$ cat config.mk
export PLATFORM = ihp-sg13g2
export DESIGN_NAME = stump_control_flat
export DESIGN_NICKNAME = d
export VERILOG_FILES = /design/src/rtl/stump_control_if.sv /design/src/rtl/stump_control.sv /design/src/flat_wrapper.sv
export SDC_FILE = /design/constraint.sdc
export NUM_CORES = 1
export LEC_CHECK = 0
export ABC_AREA = 1
export ABC_CLOCK_PERIOD_IN_PS = 1960
export BUFFER_PORTS_ARGS = -buffer_cell sg13g2_buf_2
export CAP_MARGIN = 20
export CORE_AREA = 24 24 87 90
export DETAILED_ROUTE_END_ITERATION = 12
export DIE_AREA = 0 0 111 114
export PLACE_DENSITY = 0.89
export SYNTH_ARGS = -nofsm -noshare
export SYNTH_HDL_FRONTEND = slang
export SYNTH_SLANG_ARGS = --single-unit
$ cat constraint.sdc
create_clock -name clk -period 1.96 [get_ports clk]
set_input_delay 0.098 -clock clk [delete_from_list [all_inputs] [get_ports clk]]
set_output_delay 0.098 -clock clk [all_outputs]
set_load 0.03 [all_outputs]
$ cat src/rtl/stump_control_if.sv
// Control bundle between the Stump sequencer and the register bank/ALU/memory datapath.
// The master modport is the datapath side, and the slave modport is the sequencer.
interface stump_control_if #(
    parameter int unsigned CNT_W = 16
);
    logic [15:0]      ir;
    logic [3:0]       flags;
    logic             mem_ready;
    logic             fetch_st;
    logic             exec_st;
    logic             mem_st;
    logic             ir_en;
    logic             pc_inc;
    logic [2:0]       alu_func;
    logic             imm_sel;
    logic [1:0]       shift_op;
    logic             cc_en;
    logic             reg_write;
    logic [2:0]       reg_dest;
    logic             addr_latch;
    logic             addr_sel;
    logic             mem_req;
    logic             mem_wen;
    logic [CNT_W-1:0] retired;

    modport master (
        output ir, flags, mem_ready,
        input  fetch_st, exec_st, mem_st, ir_en, pc_inc, alu_func, imm_sel, shift_op, cc_en,
               reg_write, reg_dest, addr_latch, addr_sel, mem_req, mem_wen, retired
    );

    modport slave (
        input  ir, flags, mem_ready,
        output fetch_st, exec_st, mem_st, ir_en, pc_inc, alu_func, imm_sel, shift_op, cc_en,
               reg_write, reg_dest, addr_latch, addr_sel, mem_req, mem_wen, retired
    );
endinterface

$ cat src/rtl/stump_control.sv
// Stump instruction sequencer: walks FETCH/EXECUTE/MEMORY, decodes IR into datapath
// strobes, evaluates branch conditions, and counts retired instructions.
module stump_control #(
    parameter int unsigned CNT_W = 16
) (
    input logic            clk,
    input logic            rst,
    stump_control_if.slave io_ctl
);
    typedef enum logic [1:0] {StIdle, StFetch, StExec, StMem} state_e;

    state_e           r_state;
    state_e           w_state_next;
    logic [CNT_W-1:0] r_retired;
    logic             w_retire;

    logic [2:0] w_op;
    logic       w_type;
    logic       w_s;
    logic [2:0] w_dst;
    logic [1:0] w_shift;

    assign w_op    = io_ctl.ir[15:13];
    assign w_type  = io_ctl.ir[12];
    assign w_s     = io_ctl.ir[11];
    assign w_dst   = io_ctl.ir[10:8];
    // Immediate forms carry no shift field; the low bits belong to the immediate.
    assign w_shift = w_type ? 2'b00 : io_ctl.ir[1:0];

    function automatic logic cond_pass(input logic [3:0] cc, input logic [3:0] f);
        logic n, z, v, c;
        {n, z, v, c} = f;
        case (cc)
            4'h0:    cond_pass = 1'b1;
            4'h1:    cond_pass = 1'b0;
            4'h2:    cond_pass = ~(c | z);
            4'h3:    cond_pass = c | z;
            4'h4:    cond_pass = ~c;
            4'h5:    cond_pass = c;
            4'h6:    cond_pass = ~z;
            4'h7:    cond_pass = z;
            4'h8:    cond_pass = ~v;
            4'h9:    cond_pass = v;
            4'hA:    cond_pass = ~n;
            4'hB:    cond_pass = n;
            4'hC:    cond_pass = ~(n ^ v);
            4'hD:    cond_pass = n ^ v;
            4'hE:    cond_pass = ~((n ^ v) | z);
            default: cond_pass = (n ^ v) | z;
        endcase
    endfunction

    always_ff @(posedge clk or posedge rst) begin
        if (rst) begin
            r_state <= StIdle;
        end else begin
            r_state <= w_state_next;
        end
    end

    always_comb begin
        w_state_next = r_state;
        unique case (r_state)
            StIdle:  w_state_next = StFetch;
            StFetch: if (io_ctl.mem_ready) w_state_next = StExec;
            StExec:  w_state_next = (w_op == 3'd6) ? StMem : StFetch;
            StMem:   if (io_ctl.mem_ready) w_state_next = StFetch;
            default: w_state_next = StIdle;
        endcase
    end

    always_comb begin
        io_ctl.fetch_st   = 1'b0;
        io_ctl.exec_st    = 1'b0;
        io_ctl.mem_st     = 1'b0;
        io_ctl.ir_en      = 1'b0;
        io_ctl.pc_inc     = 1'b0;
        io_ctl.alu_func   = 3'b000;
        io_ctl.imm_sel    = 1'b0;
        io_ctl.shift_op   = 2'b00;
        io_ctl.cc_en      = 1'b0;
        io_ctl.reg_write  = 1'b0;
        io_ctl.reg_dest   = 3'd0;
        io_ctl.addr_latch = 1'b0;
        io_ctl.addr_sel   = 1'b0;
        io_ctl.mem_req    = 1'b0;
        io_ctl.mem_wen    = 1'b0;
        w_retire          = 1'b0;
        unique case (r_state)
            StFetch: begin
                io_ctl.fetch_st = 1'b1;
                io_ctl.mem_req  = 1'b1;
                io_ctl.ir_en    = io_ctl.mem_ready;
                io_ctl.pc_inc   = io_ctl.mem_ready;
            end
            StExec: begin
                io_ctl.exec_st = 1'b1;
                if (w_op == 3'd7) begin
                    io_ctl.imm_sel   = 1'b1;
                    io_ctl.reg_dest  = 3'd7;
                    io_ctl.reg_write = cond_pass(io_ctl.ir[11:8], io_ctl.flags);
                    w_retire         = 1'b1;
                end else if (w_op == 3'd6) begin
                    io_ctl.imm_sel    = w_type;
                    io_ctl.shift_op   = w_shift;
                    io_ctl.addr_latch = 1'b1;
                end else begin
                    io_ctl.alu_func  = w_op;
                    io_ctl.imm_sel   = w_type;
                    io_ctl.shift_op  = w_shift;
                    io_ctl.cc_en     = w_s;
                    io_ctl.reg_write = 1'b1;
                    io_ctl.reg_dest  = w_dst;
                    w_retire         = 1'b1;
                end
            end
            StMem: begin
                io_ctl.mem_st   = 1'b1;
                io_ctl.mem_req  = 1'b1;
                io_ctl.addr_sel = 1'b1;
                io_ctl.mem_wen  = w_s;
                if (io_ctl.mem_ready) begin
                    io_ctl.reg_write = ~w_s;
                    io_ctl.reg_dest  = w_s ? 3'd0 : w_dst;
                    w_retire         = 1'b1;
                end
            end
            default: ;
        endcase
    end

    always_ff @(posedge clk or posedge rst) begin
        if (rst) begin
            r_retired <= '0;
        end else if (w_retire) begin
            r_retired <= r_retired + CNT_W'(1);
        end
    end

    assign io_ctl.retired = r_retired;
endmodule

$ cat src/flat_wrapper.sv
// flat-port wrapper written by rule: the top's interface ports become plain ports
module stump_control_flat 
#(
    parameter int unsigned CNT_W = 16
)
  (clk, rst, io_ctl_ir, io_ctl_flags, io_ctl_mem_ready, io_ctl_fetch_st, io_ctl_exec_st, io_ctl_mem_st, io_ctl_ir_en, io_ctl_pc_inc, io_ctl_alu_func, io_ctl_imm_sel, io_ctl_shift_op, io_ctl_cc_en, io_ctl_reg_write, io_ctl_reg_dest, io_ctl_addr_latch, io_ctl_addr_sel, io_ctl_mem_req, io_ctl_mem_wen, io_ctl_retired);
  stump_control_if #(.CNT_W(CNT_W)) io_ctl_i ();
  input logic clk;
  input logic rst;
  input wire logic [$bits(io_ctl_i.ir)-1:0] io_ctl_ir;
  input wire logic [$bits(io_ctl_i.flags)-1:0] io_ctl_flags;
  input wire logic [$bits(io_ctl_i.mem_ready)-1:0] io_ctl_mem_ready;
  output wire logic [$bits(io_ctl_i.fetch_st)-1:0] io_ctl_fetch_st;
  output wire logic [$bits(io_ctl_i.exec_st)-1:0] io_ctl_exec_st;
  output wire logic [$bits(io_ctl_i.mem_st)-1:0] io_ctl_mem_st;
  output wire logic [$bits(io_ctl_i.ir_en)-1:0] io_ctl_ir_en;
  output wire logic [$bits(io_ctl_i.pc_inc)-1:0] io_ctl_pc_inc;
  output wire logic [$bits(io_ctl_i.alu_func)-1:0] io_ctl_alu_func;
  output wire logic [$bits(io_ctl_i.imm_sel)-1:0] io_ctl_imm_sel;
  output wire logic [$bits(io_ctl_i.shift_op)-1:0] io_ctl_shift_op;
  output wire logic [$bits(io_ctl_i.cc_en)-1:0] io_ctl_cc_en;
  output wire logic [$bits(io_ctl_i.reg_write)-1:0] io_ctl_reg_write;
  output wire logic [$bits(io_ctl_i.reg_dest)-1:0] io_ctl_reg_dest;
  output wire logic [$bits(io_ctl_i.addr_latch)-1:0] io_ctl_addr_latch;
  output wire logic [$bits(io_ctl_i.addr_sel)-1:0] io_ctl_addr_sel;
  output wire logic [$bits(io_ctl_i.mem_req)-1:0] io_ctl_mem_req;
  output wire logic [$bits(io_ctl_i.mem_wen)-1:0] io_ctl_mem_wen;
  output wire logic [$bits(io_ctl_i.retired)-1:0] io_ctl_retired;
  assign io_ctl_i.ir = io_ctl_ir;
  assign io_ctl_i.flags = io_ctl_flags;
  assign io_ctl_i.mem_ready = io_ctl_mem_ready;
  assign io_ctl_fetch_st = io_ctl_i.fetch_st;
  assign io_ctl_exec_st = io_ctl_i.exec_st;
  assign io_ctl_mem_st = io_ctl_i.mem_st;
  assign io_ctl_ir_en = io_ctl_i.ir_en;
  assign io_ctl_pc_inc = io_ctl_i.pc_inc;
  assign io_ctl_alu_func = io_ctl_i.alu_func;
  assign io_ctl_imm_sel = io_ctl_i.imm_sel;
  assign io_ctl_shift_op = io_ctl_i.shift_op;
  assign io_ctl_cc_en = io_ctl_i.cc_en;
  assign io_ctl_reg_write = io_ctl_i.reg_write;
  assign io_ctl_reg_dest = io_ctl_i.reg_dest;
  assign io_ctl_addr_latch = io_ctl_i.addr_latch;
  assign io_ctl_addr_sel = io_ctl_i.addr_sel;
  assign io_ctl_mem_req = io_ctl_i.mem_req;
  assign io_ctl_mem_wen = io_ctl_i.mem_wen;
  assign io_ctl_retired = io_ctl_i.retired;
  stump_control #(.CNT_W(CNT_W)) u_core (.clk(clk), .rst(rst), .io_ctl(io_ctl_i));
endmodule
# After elaboration in Yosys (flattened, before gate mapping)

Index checks and enable logic that the tools add are counted.

Equality and inequality tests: 21
Divide/modulo/power cells: 0
Bitwise operators: 11
Mux-type cells: 37
Shift operators: 0
$add $sub $neg: 1
Reductions and logical operators: 4
Multiply operators: 0
$lt $le $gt $ge: 0

Operator list:

| operator              | number |
|---|---|
| $eq 4x4->1 const B    | 7 |
| $mux 3                | 7 |
| $mux 1                | 19 |
| $add 16x1->16 const B | 1 |
| $eq 4x3->1 const B    | 4 |
| $pmux 1 s15           | 1 |
| $mux 2                | 6 |
| $eq 4x2->1 const B    | 2 |
| $not 1->1             | 8 |
| $pmux 2 s4            | 1 |
| $eq 3x3->1 const B    | 2 |
| $pmux 3 s2            | 1 |
| $eq 2x2->1 const B    | 2 |
| $eq 4x1->1 const B    | 1 |
| $logic_not 4->1       | 1 |
| $ne 2x2->1 const B    | 2 |
| $pmux 1 s2            | 2 |
| $eq 2x1->1 const B    | 1 |
| $logic_not 2->1       | 1 |
| $or 1x1->1            | 2 |
| $reduce_and 2->1      | 1 |
| $reduce_or 2->1       | 1 |
| $xor 1x1->1           | 1 |

ROM bits: 0
Word-level logic and storage cells: 76
Memories kept: 0
Memory bits (writable): 0
Input port bits: 23
Bits in latches: 0
Flip-flop bits (word level): 18

# Logic depth before layout (Yosys ltp)

Gate-level depths: netlist of run 1.

Depth in word-level cells: 6
Gate-level depth with buffers: 10

# Worst setup path before layout of run 1

Ideal clock, no wire load.

Kind: register to register
Start point: register u_core.r_state[0]
End point: register u_core.r_retired[15] (netlist: u_core.io_ctl.retired[15])
Arrival: 1.105 ns
Slack: 0.735 ns
Required time: 1.840 ns
Clock period less this slack: 1.225 ns
Cell stages (with the launch flop): 10
Cell sequence: dfrbpq_1 -> nand2_2 -> inv_1 -> nand2_2 -> nand2_2 -> nand3_1 -> nor2_2 -> nand3_1 -> nand2_1 -> nand2_1

Longest elaborated chain between the ends: 2
Elaborated cells on any way between the ends: 3
Those cells by class: eq/ne (2); mux (1)

RTL lines:

| item                     | line                 | source |
|---|---|---|
| start: declaration       | stump_control.sv:12  | `state_e r_state;` |
| start signal: assignment | stump_control.sv:55  | `r_state <= StIdle;` |
| start signal: assignment | stump_control.sv:57  | `r_state <= w_state_next;` |
| $eq 2x2->1               | stump_control.sv:89  | `unique case (r_state)` |
| $pmux 1 s2 *             | stump_control.sv:89  |  |
| end signal: assignment   | stump_control.sv:136 | `r_retired <= r_retired + CNT_W'(1);` |
| end: declaration         | stump_control.sv:14  | `logic [CNT_W-1:0] r_retired;` |

Every way passes the cells marked *; elsewhere a longest branch is shown, timed or not.
A chain may end at the register's enable or synchronous reset.

# Worst setup path after layout of run 1

Start point: register u_core.r_state[1]
End point: output port io_ctl_reg_write

Longest elaborated chain between the ends: 2
Elaborated cells on any way between the ends: 3
Those cells by class: eq/ne (2); mux (1)

RTL lines:

| item             | line                | source |
|---|---|---|
| $eq 2x2->1       | stump_control.sv:89 |  |
| $pmux 1 s2 *     | stump_control.sv:89 |  |
| end: declaration | flat_wrapper.sv:22  | `output wire logic [$bits(io_ctl_i.reg_write)-1:0] io_ctl_reg_write;` |

Marks and branches as above.

==> impl_metrics.csv, run 1 <==
group,metric,value,unit
run_status,status,"finished, final reports clean",
place,dp.cells,186,
setup_path,critPathRequiredTime,1.86,ns
detailed_routing,drt_first_pass_iters,4,
timing,drv_fanout,0,
place,pre_cts_slack,0.748,ns
setup_path,path_cells,"inv_4, nor2_2, inv_1, nor2_1, inv_1, o21ai_1, inv_1, o21ai_1, nor2b_1, a21oi_1, buf_2",
clock_network,cts_tree,"built",
setup_path,setup.worst_path.class,"reg -> out",
detailed_routing,vias,1020,
pwr,p_per_area,458,mW/mm^2
finish,fill_cells,200,
floorplanning,core_area,0.00380,mm^2
clock_network,insertion_delay,0.19,ns
logic_synthesis,synthCells,134,
clock_network,ctsRootBufferMaster,"buf_2",
setup_path,end_kind,"primary output",
place,dpl.hpwl,3950,um
floorplanning,pin_count,59,
pwr,max-vdd-ir-drop,4.43,mV
clock_network,cts_hold_buf,0,
timing,final-setup-viol-count,0,
logic_synthesis,syn_area_per_cell,14.1,um^2
floorplanning,start_util,0.499,
pwr,p_leak,98.6,nW
global_routing,grt_start_max_net_pins,9,
clock_network,cts_buffers,5,
detailed_routing,post-route-drc-count,0,
logic_synthesis,syn_area,0.00190,mm^2
logic_synthesis,synth_top_area_frac,0.465,
floorplanning,dieWidth,111,um
logic_synthesis,yosysUniqueCellTypes,23,
detailed_routing,postRouteAntennaNets,0,
timing,fin_setup_tns,0,ns
detailed_routing,drt_iter0_drc,45,
floorplanning,placementRows,16,
detailed_routing,wl_per_cell,23.6,um
worst_hold_path,hold_start,"io_ctl_mem_ready",
setup_path,cp-startpoint,"u_core.r_state[1]",
detailed_routing,finalWirelength,4550,um
setup_path,cpMostUsedCell,"inv_1",
setup_path,r2r_slack,0.74,ns
clock_network,cts.sinks,18,
clock_network,cts_max_path_buffers,2,
place,gp_congestion,0.517,
timing,rsz0062_at_grt,"false",
logic_synthesis,yosys-top-cells-area,"dfrbpq_1 47%, a21oi_1 7.2%, nor2_1 6.1%",
finish,n_antenna_cell,0,
setup_path,crit_arrival,1.31,ns
floorplanning,taps,0,
setup_path,worst-path-stages,11,
setup_path,critPathMaxFanout,8,
finish,fin_nets,216,
global_routing,grt_pass1_wl,6810,um
setup_path,crit_path_top_delay_cell,"dfrbpq_1",
setup_path,cp-start-kind,"flip-flop",
logic_synthesis,ys_ff_latch,18,
global_routing,grt_usage,0.0508,
setup_path,reg2regPathDepth,8,
timing,period_share,0.720,
timing,slew_headroom,0.913,
pwr,finalPower,0.00111,W
setup_path,path_delay_family,"buffers and inverters",
finish,layout-drive-gt1-share,0.347,
finish,syn_to_final_growth,27.8,%
timing,hold_viol_final,0,
timing,period_minus_slack,1.41,ns
detailed_routing,viasPerCell,5.28,
global_routing,grt_pass1_vias,1007,
logic_synthesis,ys_seq_area_frac,0.465,
global_routing,grt-ovfl-total,0,
timing,timing.fmax,709,MHz
clock_network,postCtsSetupBuffers,0,
setup_path,rr_startpoint,"u_core.io_ctl.retired[0]",
logic_synthesis,syn_nets,157,
finish,finalNonFillerCells,193,
logic_synthesis,yosysWarnings,1,
run,maxCapViolCount,0,
timing,skew,0.00328,ns
logic_synthesis,synth.largest_area_cell,"dfrbpq_1",
clock_network,cts-htree-levels,2,
setup_path,cpPeakStageDelay,0.24,ns
timing,slew_viol_final,0,
global_routing,grt_antenna_before_repair,0,
setup_path,crit_buf_inv,5,
clock_network,cts_resized,0,
timing,worst_slew_pin_slew,0.217,ns
floorplanning,die_y,114,um
floorplanning,die-area,0.0127,mm^2
setup_path,regToRegEndpoint,"u_core.io_ctl.retired[15]",
worst_hold_path,hold_path_class,"in -> reg",
timing,fin_ws,0.549,ns
setup_path,cp-endpoint,"io_ctl_reg_write",
timing,hold_slack,0.103,ns
clock_network,clk_pin_slew,0.06,ns
logic_synthesis,synth_ff_type,"dfrbpq_1",
place,portBuffers,52,
worst register-to-register path, delay by kind of cell (launching register included):
kind,cells,stage delay [ns]
simple gates,8,0.88
flops,1,0.24
Yosys cell counts (2+ instances only):
| cell type | count |
|---|---|
| a21oi_1 | 15 |
| and3_1 | 3 |
| buf_1 | 2 |
| dfrbpq_1 | 18 |
| inv_1 | 21 |
| nand2_1 | 15 |
| nand2_2 | 5 |
| nand2b_1 | 2 |
| nand3_1 | 8 |
| nor2_1 | 16 |
| nor2_2 | 2 |
| nor2b_1 | 4 |
| o21ai_1 | 5 |
| xnor2_1 | 4 |
| xor2_1 | 6 |
worst min path at each step:
stage	endpoint	slack, ns	cells after the start
3_3_place_gp	u_core.io_ctl.retired[9]	0.28	1
3_5_place_dp	u_core.io_ctl.retired[11]	0.28	1
6_report	u_core.r_state[0]	0.10	2
2_1_floorplan	u_core.r_state[0]	0.20	1
5_1_grt	u_core.r_state[0]	0.10	2
4_1_cts	u_core.r_state[0]	0.09	2
flip-flops by register name, indices dropped and copies added (netlist names):
signal / count
u_core.io_ctl.retired: 16
u_core.r_state: 2
per-layer routing:
layer | global-route usage | vias up | wire length, um
Metal1 | - | 554 | -
Metal2 | 0.157 | 450 | 3020
Metal3 | 0.0600 | 16 | 1450
Metal4 | 0 | 0 | 81
Metal5 | 0 | - | 0
cell type report:
type                    count  area [um^2]  area share
flip-flops and latches     18          882       0.364
multi-input cells          92          875       0.361
repair buffers             54          486       0.201
inverters                  22          125      0.0516
clock buffers               5         45.4      0.0187
clock inverters             2         10.9     0.00449
cells by family (layout without fill, tap and decap cells):
logic type | count (synthesis) | count (layout) | share of synthesized area
buffers and inverters | 24 | 83 | 0.0737
xor gates and xnor gates | 10 | 10 | 0.0766
DFF | 18 | 18 | 0.465
AOI/OAI and AO/OA | 21 | 21 | 0.101
and+or+nand+nor | 61 | 61 | 0.283
metrics by stage:
stage	util	area, um^2
after floorplan	-	1900
after global placement	0.623	2370
after detailed placement	0.623	2370
after CTS	0.637	2420
after global routing	0.637	2420
final	0.637	2420
cells in the final DEF (no fill, tap or decap), types with 2 or more instances in the layout:
master	Yosys	routed
xnor2_1	4	4
xor2_1	6	6
nor2_2	2	2
inv_1	21	23
buf_2	0	57
nand2_2	5	5
nand2_1	15	15
dfrbpq_1	18	18
and3_1	3	3
nand3_1	8	8
buf_1	2	2
nand2b_1	2	2
nor2_1	16	16
a21oi_1	15	15
nor2b_1	4	4
o21ai_1	5	5
power by group:
group          switching (W)  internal [W]
combinational       0.000229      0.000123
sequential         0.0000434      0.000581
clock              0.0000792     0.0000537
No activity file was read; power rests on OpenSTA's default activity.
==> inputs of run 2 (changes only) <==
--- a/config.mk
+++ b/config.mk
@@ -6,13 +6,13 @@
 export NUM_CORES = 1
 export LEC_CHECK = 0
 export ABC_AREA = 1
-export ABC_CLOCK_PERIOD_IN_PS = 1960
+export ABC_CLOCK_PERIOD_IN_PS = 1400
 export BUFFER_PORTS_ARGS = -buffer_cell sg13g2_buf_2
 export CAP_MARGIN = 20
-export CORE_AREA = 24 24 87 90
+export CORE_AREA = 24 24 89 92
 export DETAILED_ROUTE_END_ITERATION = 12
-export DIE_AREA = 0 0 111 114
-export PLACE_DENSITY = 0.89
+export DIE_AREA = 0 0 113 116
+export PLACE_DENSITY = 0.85
 export SYNTH_ARGS = -nofsm -noshare
 export SYNTH_HDL_FRONTEND = slang
 export SYNTH_SLANG_ARGS = --single-unit
==> constraint.sdc (replaced) <==
create_clock -name clk -period 1.4 [get_ports clk]
set_input_delay 0.07 -clock clk [delete_from_list [all_inputs] [get_ports clk]]
set_output_delay 0.07 -clock clk [all_outputs]
set_load 0.03 [all_outputs]
==> run 2 against run 1 <==
- critical path depth unchanged
- flip-flop and latch count unchanged
- hold slack got worse by 0.0068 ns
- sequential power increased by 40%
- register-to-register slack got worse by 0.57 ns
- power increased by 41%
- design area increased by 1.0%
- worst setup slack got worse by 0.39 ns
- final cell count increased by 1.6%
- utilization decreased by 4.9 points
- wire length increased by 5.6%
- critical path type unchanged
- largest cell class unchanged
==> impl_metrics.csv, run 2 (synthesized netlist as in run 1, its figures left out) <==
group,metric,value,unit
floorplanning,die-area,0.0131,mm^2
place,portBuffers,52,
global_routing,grt_start_max_net_pins,9,
finish,n_antenna_cell,0,
setup_path,critPathRequiredTime,1.33,ns
finish,largest_reg_flops,16,
pwr,intPower,0.00107,W
detailed_routing,post-route-drc-count,0,
detailed_routing,drt_first_pass_iters,4,
detailed_routing,drt_iter0_drc,72,
pwr,switching_share,0.317,
floorplanning,placementRows,17,
floorplanning,die_y,116,um
clock_network,clk_pin_slew,0.05,ns
worst_hold_path,hold_start,"io_ctl_mem_ready",
timing,hold_slack,0.0960,ns
pwr,p_leak,116,nW
pwr,max-vdd-ir-drop,3.60,mV
setup_path,cp-start-kind,"flip-flop",
clock_network,cts_tree,"built",
finish,finalNonFillerCells,196,
setup_path,regToRegEndpoint,"u_core.io_ctl.retired[15]",
setup_path,end_kind,"primary output",
setup_path,rr_startpoint,"u_core.io_ctl.retired[0]",
run_status,status,"finished, final reports clean",
setup_path,critPathMaxFanout,6,
floorplanning,pin_count,59,
place,dp.cells,186,
detailed_routing,postRouteAntennaNets,0,
clock_network,cts-htree-levels,2,
floorplanning,dieWidth,113,um
clock_network,cts.sinks,18,
clock_network,cts_hold_buf,0,
timing,final-setup-viol-count,0,
timing,period_share,0.888,
clock_network,cts_max_path_buffers,2,
clock_network,insertion_delay,0.18,ns
timing,skew,0.00355,ns
global_routing,grt_pass1_vias,1051,
worst_hold_path,hold_depth,2,
place,dpl.hpwl,4130,um
global_routing,grt-ovfl-total,0,
pwr,clkPwrFrac,0.118,
timing,slew_headroom,0.907,
timing,fin_ws,0.157,ns
global_routing,grt_pass1_wl,7240,um
floorplanning,taps,0,
setup_path,cp-startpoint,"u_core.r_state[1]",
timing,worst_slew_pin_slew,0.233,ns
place,gp_congestion,0.543,
detailed_routing,vias,1041,
finish,syn_to_final_growth,29.2,%
global_routing,grt_usage,0.0519,
global_routing,grt_antenna_before_repair,0,
clock_network,cts_buffers,5,
place,pre_cts_slack,0.182,ns
pwr,p_per_area,638,mW/mm^2
timing,period_minus_slack,1.24,ns
pwr,pwr-share-seq,0.562,
setup_path,r2r_slack,0.17,ns
timing,hold_viol_final,0,
finish,final_common_cell,"buf_2",
setup_path,setup.worst_path.class,"reg -> out",
setup_path,reg2regPathDepth,7,
clock_network,ctsRootBufferMaster,"buf_2",
floorplanning,start_util,0.455,
worst_hold_path,hold_path_class,"in -> reg",
pwr,pwr-share-comb,0.320,
run,maxCapViolCount,0,
detailed_routing,wl_per_cell,24.5,um
pwr,switchingPower,0.000495,W
detailed_routing,viasPerCell,5.31,
floorplanning,core_area,0.00416,mm^2
timing,timing.fmax,804,MHz
finish,layout-drive-gt1-share,0.352,
detailed_routing,finalWirelength,4800,um
timing,drv_fanout,0,
finish,fin_nets,219,
worst_hold_path,min_to,"u_core.r_state[0]",
finish,final_cell_mix,"57 x buf_2, 22 x inv_1, 17 x dfrbpq_1",
setup_path,crit_arrival,1.17,ns
timing,slew_viol_final,0,
==> run 2: changes by cell type in the layout (fill, tap and decap cells not counted) <==
cell | before | now
buf_1 | 2 | 5
inv_1 | 23 | 22
dfrbpq_1 | 18 | 17
inv_2 | 0 | 1
dfrbpq_2 | 0 | 1
==> run 2: what timing repair did <==
action                     in CTS  in global routing
setup endpoints to repair       0                  4
resized for setup               0                  2
setup buffers                   0                  3
hold endpoints to repair        0                  0
==> run 2: through the flow <==
step | utilization | total power, W | cell area [um^2] | TNS, ns
after floorplan | - | 0.00119 | 1900 | 0
after global placement | 0.569 | 0.00136 | 2370 | 0
after detailed placement | 0.569 | 0.00139 | 2370 | 0
after CTS | 0.582 | 0.00157 | 2420 | 0
after global routing | 0.588 | 0.00165 | 2450 | -0.00945
final | 0.588 | 0.00156 | 2450 | 0
==> run 2: how the worst max path moves through the flow <==
| stage | to | slack [ns] |
|---|---|---|
| floorplan | u_core.io_ctl.retired[15] | 0.17 |
| global placement | u_core.io_ctl.retired[15] | 0.24 |
| detailed placement | u_core.io_ctl.retired[15] | 0.18 |
| CTS | io_ctl_reg_write | 0.06 |
| global route | io_ctl_reg_write | -0.009 |
| finish | io_ctl_reg_write | 0.16 |
==> run 2: layer usage <==
| metal | GRT usage | vias up | routed length [um] |
|---|---|---|---|
| Metal1 | - | 559 | - |
| Metal2 | 0.147 | 460 | 2940 |
| Metal3 | 0.0686 | 22 | 1700 |
| Metal4 | 0 | 0 | 168 |
| Metal5 | 0 | - | 0 |
==> run 2: area by class of cell <==
type | instances | area, um^2
clock inverters | 2 | 10.9
inverters | 22 | 127
repair buffers | 57 | 508
multi-input cells | 92 | 875
fillers | 255 | 1710
clock buffers | 5 | 45.4
flip-flops and latches | 18 | 884
==> run 2: power groups by stage <==
stage | combinational (W) | sequential [W] | clock [W]
6_report | 0.000500 | 0.000878 | 0.000185
4_1_cts | 0.000504 | 0.000876 | 0.000192
3_3_place_gp | 0.000484 | 0.000881 | 0
5_1_grt | 0.000549 | 0.000886 | 0.000212
2_1_floorplan | 0.000243 | 0.000949 | 0
3_5_place_dp | 0.000503 | 0.000887 | 0
==> run 2: worst max-delay path, cell delays in order, from the launching register on <==
cell      delay (ns)
dfrbpq_2        0.22
inv_4           0.03
nor2_2          0.13
inv_2           0.07
nor2_1          0.06
inv_1           0.06
o21ai_1         0.06
inv_1           0.05
o21ai_1         0.04
nor2b_1         0.05
a21oi_1         0.08
buf_2           0.14
==> inputs of run 3 (changes only) <==
--- a/config.mk
+++ b/config.mk
@@ -10,9 +10,10 @@
 export BUFFER_PORTS_ARGS = -buffer_cell sg13g2_buf_2
 export CAP_MARGIN = 20
 export CORE_AREA = 24 24 89 92
+export CTS_BUF_LIST = sg13g2_buf_8 sg13g2_buf_16
 export DETAILED_ROUTE_END_ITERATION = 12
 export DIE_AREA = 0 0 113 116
-export PLACE_DENSITY = 0.85
+export PLACE_DENSITY = 0.88
 export SYNTH_ARGS = -nofsm -noshare
 export SYNTH_HDL_FRONTEND = slang
 export SYNTH_SLANG_ARGS = --single-unit
==> run 3 against run 2 <==
- clock skew is essentially flat
- highest routed layer unchanged
- design area rose by 2.9%
- hold slack improved by 0.043 ns
- critical endpoint unchanged
- sequential power barely moved
- utilization is 1.7 points higher
- non-clock buffer count is the same
- count of clock-buffer cells in the layout stayed put
- combinational power down 2%
- clock power grew 120%
- global-route usage decreased by 0.68 points
- largest cell class unchanged
- wire length fell by 10%
==> impl_metrics.csv, run 3 (synthesized netlist as in run 1, its figures left out) <==
group,metric,value,unit
run_status,status,"finished, final reports clean",
setup_path,cp-start-kind,"flip-flop",
floorplanning,core_area,0.00416,mm^2
clock_network,postCtsSetupBuffers,0,
worst_hold_path,hold_depth,2,
floorplanning,dieWidth,113,um
global_routing,grt_pass1_vias,924,
clock_network,cts_buffers,5,
detailed_routing,wl_per_cell,22.1,um
timing,period_minus_slack,1.26,ns
floorplanning,pin_count,59,
place,dpl.hpwl,3560,um
setup_path,setup.worst_path.class,"reg -> out",
floorplanning,placementRows,17,
timing,skew,0.00332,ns
clock_network,cts_resized,0,
clock_network,cts_max_path_buffers,2,
floorplanning,die_y,116,um
place,placed_cell_area,0.00237,mm^2
detailed_routing,postRouteAntennaNets,0,
detailed_routing,finalWirelength,4320,um
finish,final_common_cell,"buf_2",
global_routing,grt-ovfl-total,0,
clock_network,insertion_delay,0.14,ns
place,gp_congestion,0.554,
setup_path,regToRegEndpoint,"u_core.io_ctl.retired[15]",
pwr,clkPwrFrac,0.229,
pwr,p_per_area,704,mW/mm^2
finish,post-route-util,0.605,
timing,period_share,0.901,
global_routing,grt_pass1_wl,6190,um
floorplanning,taps,0,
clock_network,cts_hold_buf,0,
pwr,p_leak,116,nW
timing,slew_headroom,0.905,
pwr,intPower,0.00126,W
finish,finalNonFillerCells,196,
setup_path,critPathMaxFanout,6,
timing,rsz0062_at_grt,"false",
setup_path,critPathRequiredTime,1.33,ns
finish,fin_nets,219,
clock_network,cts_tree,"built",
finish,syn_to_final_growth,32.9,%
finish,final_area,0.00252,mm^2
timing,drv_fanout,0,
global_routing,grt_start_max_net_pins,9,
pwr,pwr-share-comb,0.275,
clock_network,clk_pin_slew,0.03,ns
setup_path,crit_arrival,1.19,ns
place,dp.cells,186,
setup_path,reg2regPathDepth,9,
finish,final_cell_mix,"53 x buf_2, 23 x inv_1, 18 x dfrbpq_1",
floorplanning,die-area,0.0131,mm^2
timing,final-setup-viol-count,0,
timing,fin_setup_tns,0,ns
timing,timing.fmax,793,MHz
worst_hold_path,hold_start,"io_ctl_mem_ready",
pwr,switchingPower,0.000510,W
floorplanning,start_util,0.455,
detailed_routing,drt_iter0_drc,46,
timing,worst_slew_pin_slew,0.237,ns
timing,hold_viol_final,0,
finish,largest_reg_flops,16,
pwr,switching_share,0.288,
clock_network,cts-htree-levels,2,
place,portBuffers,52,
worst_hold_path,hold_path_class,"in -> reg",
worst_hold_path,min_to,"u_core.r_state[0]",
timing,slew_viol_final,0,
pwr,finalPower,0.00177,W
pwr,max-vdd-ir-drop,3.25,mV
run,maxCapViolCount,0,
clock_network,cts.sinks,18,
setup_path,r2r_slack,0.15,ns
detailed_routing,drt_first_pass_iters,4,
pwr,pwr-share-seq,0.495,
finish,layout-drive-gt1-share,0.347,
clock_network,ctsRootBufferMaster,"buf_8",
global_routing,grt_usage,0.0450,
detailed_routing,vias,1010,
detailed_routing,viasPerCell,5.15,
global_routing,grt_antenna_before_repair,0,
setup_path,end_kind,"primary output",
detailed_routing,post-route-drc-count,0,
setup_path,rr_startpoint,"u_core.r_state[1]",
finish,n_antenna_cell,0,
-- run 3: layer usage --
layer | global-route usage | vias up | wire length [um]
Metal1 | - | 559 | -
Metal2 | 0.129 | 443 | 2750
Metal3 | 0.0582 | 8 | 1560
Metal4 | 0 | 0 | 15
Metal5 | 0 | - | 0
-- run 3: stage by stage --
stage | hold WS, ns | setup WS (ns)
final | 0.139 | 0.139
after global routing | 0.147 | 0.0168
after CTS | 0.133 | 0.113
after detailed placement | 0.280 | 0.209
after global placement | 0.278 | 0.229
after floorplan | 0.172 | 0.175
-- run 3: power groups by stage --
stage	sequential, W	clock (W)	combinational (W)
6_report	0.000879	0.000407	0.000488
5_1_grt	0.000889	0.000438	0.000530
4_1_cts	0.000881	0.000412	0.000489
3_5_place_dp	0.000887	0	0.000487
3_3_place_gp	0.000883	0	0.000484
2_1_floorplan	0.000949	0	0.000243
-- run 3: worst max-delay path by stage --
| stage | from | to | slack [ns] | depth (start not counted) |
|---|---|---|---|---|
| 3_3_place_gp | u_core.r_state[1] | u_core.io_ctl.retired[15] | 0.23 | 8 |
| 6_report | u_core.r_state[1] | io_ctl_reg_write | 0.14 | 11 |
| 3_5_place_dp | u_core.r_state[1] | u_core.io_ctl.retired[15] | 0.21 | 8 |
| 4_1_cts | u_core.r_state[1] | io_ctl_reg_write | 0.11 | 11 |
| 2_1_floorplan | u_core.r_state[0] | u_core.io_ctl.retired[15] | 0.17 | 9 |
| 5_1_grt | u_core.r_state[1] | io_ctl_reg_write | 0.02 | 11 |
-- run 3: critical path, cell delays in order (launching register included) --
cell	delay, ns
dfrbpq_1	0.23
inv_4	0.04
nor2_2	0.11
inv_1	0.10
nor2_1	0.07
inv_1	0.07
o21ai_1	0.08
inv_1	0.06
o21ai_1	0.04
nor2b_1	0.05
a21oi_1	0.08
buf_2	0.14
-- run 3: final cells by class --
class,instances,area [um^2]
timing repair buffer,57,510
clock inverter,2,10.9
inverter,22,125
multi-input combinational,92,875
fill,238,1640
clock buffer,5,118
sequential,18,882
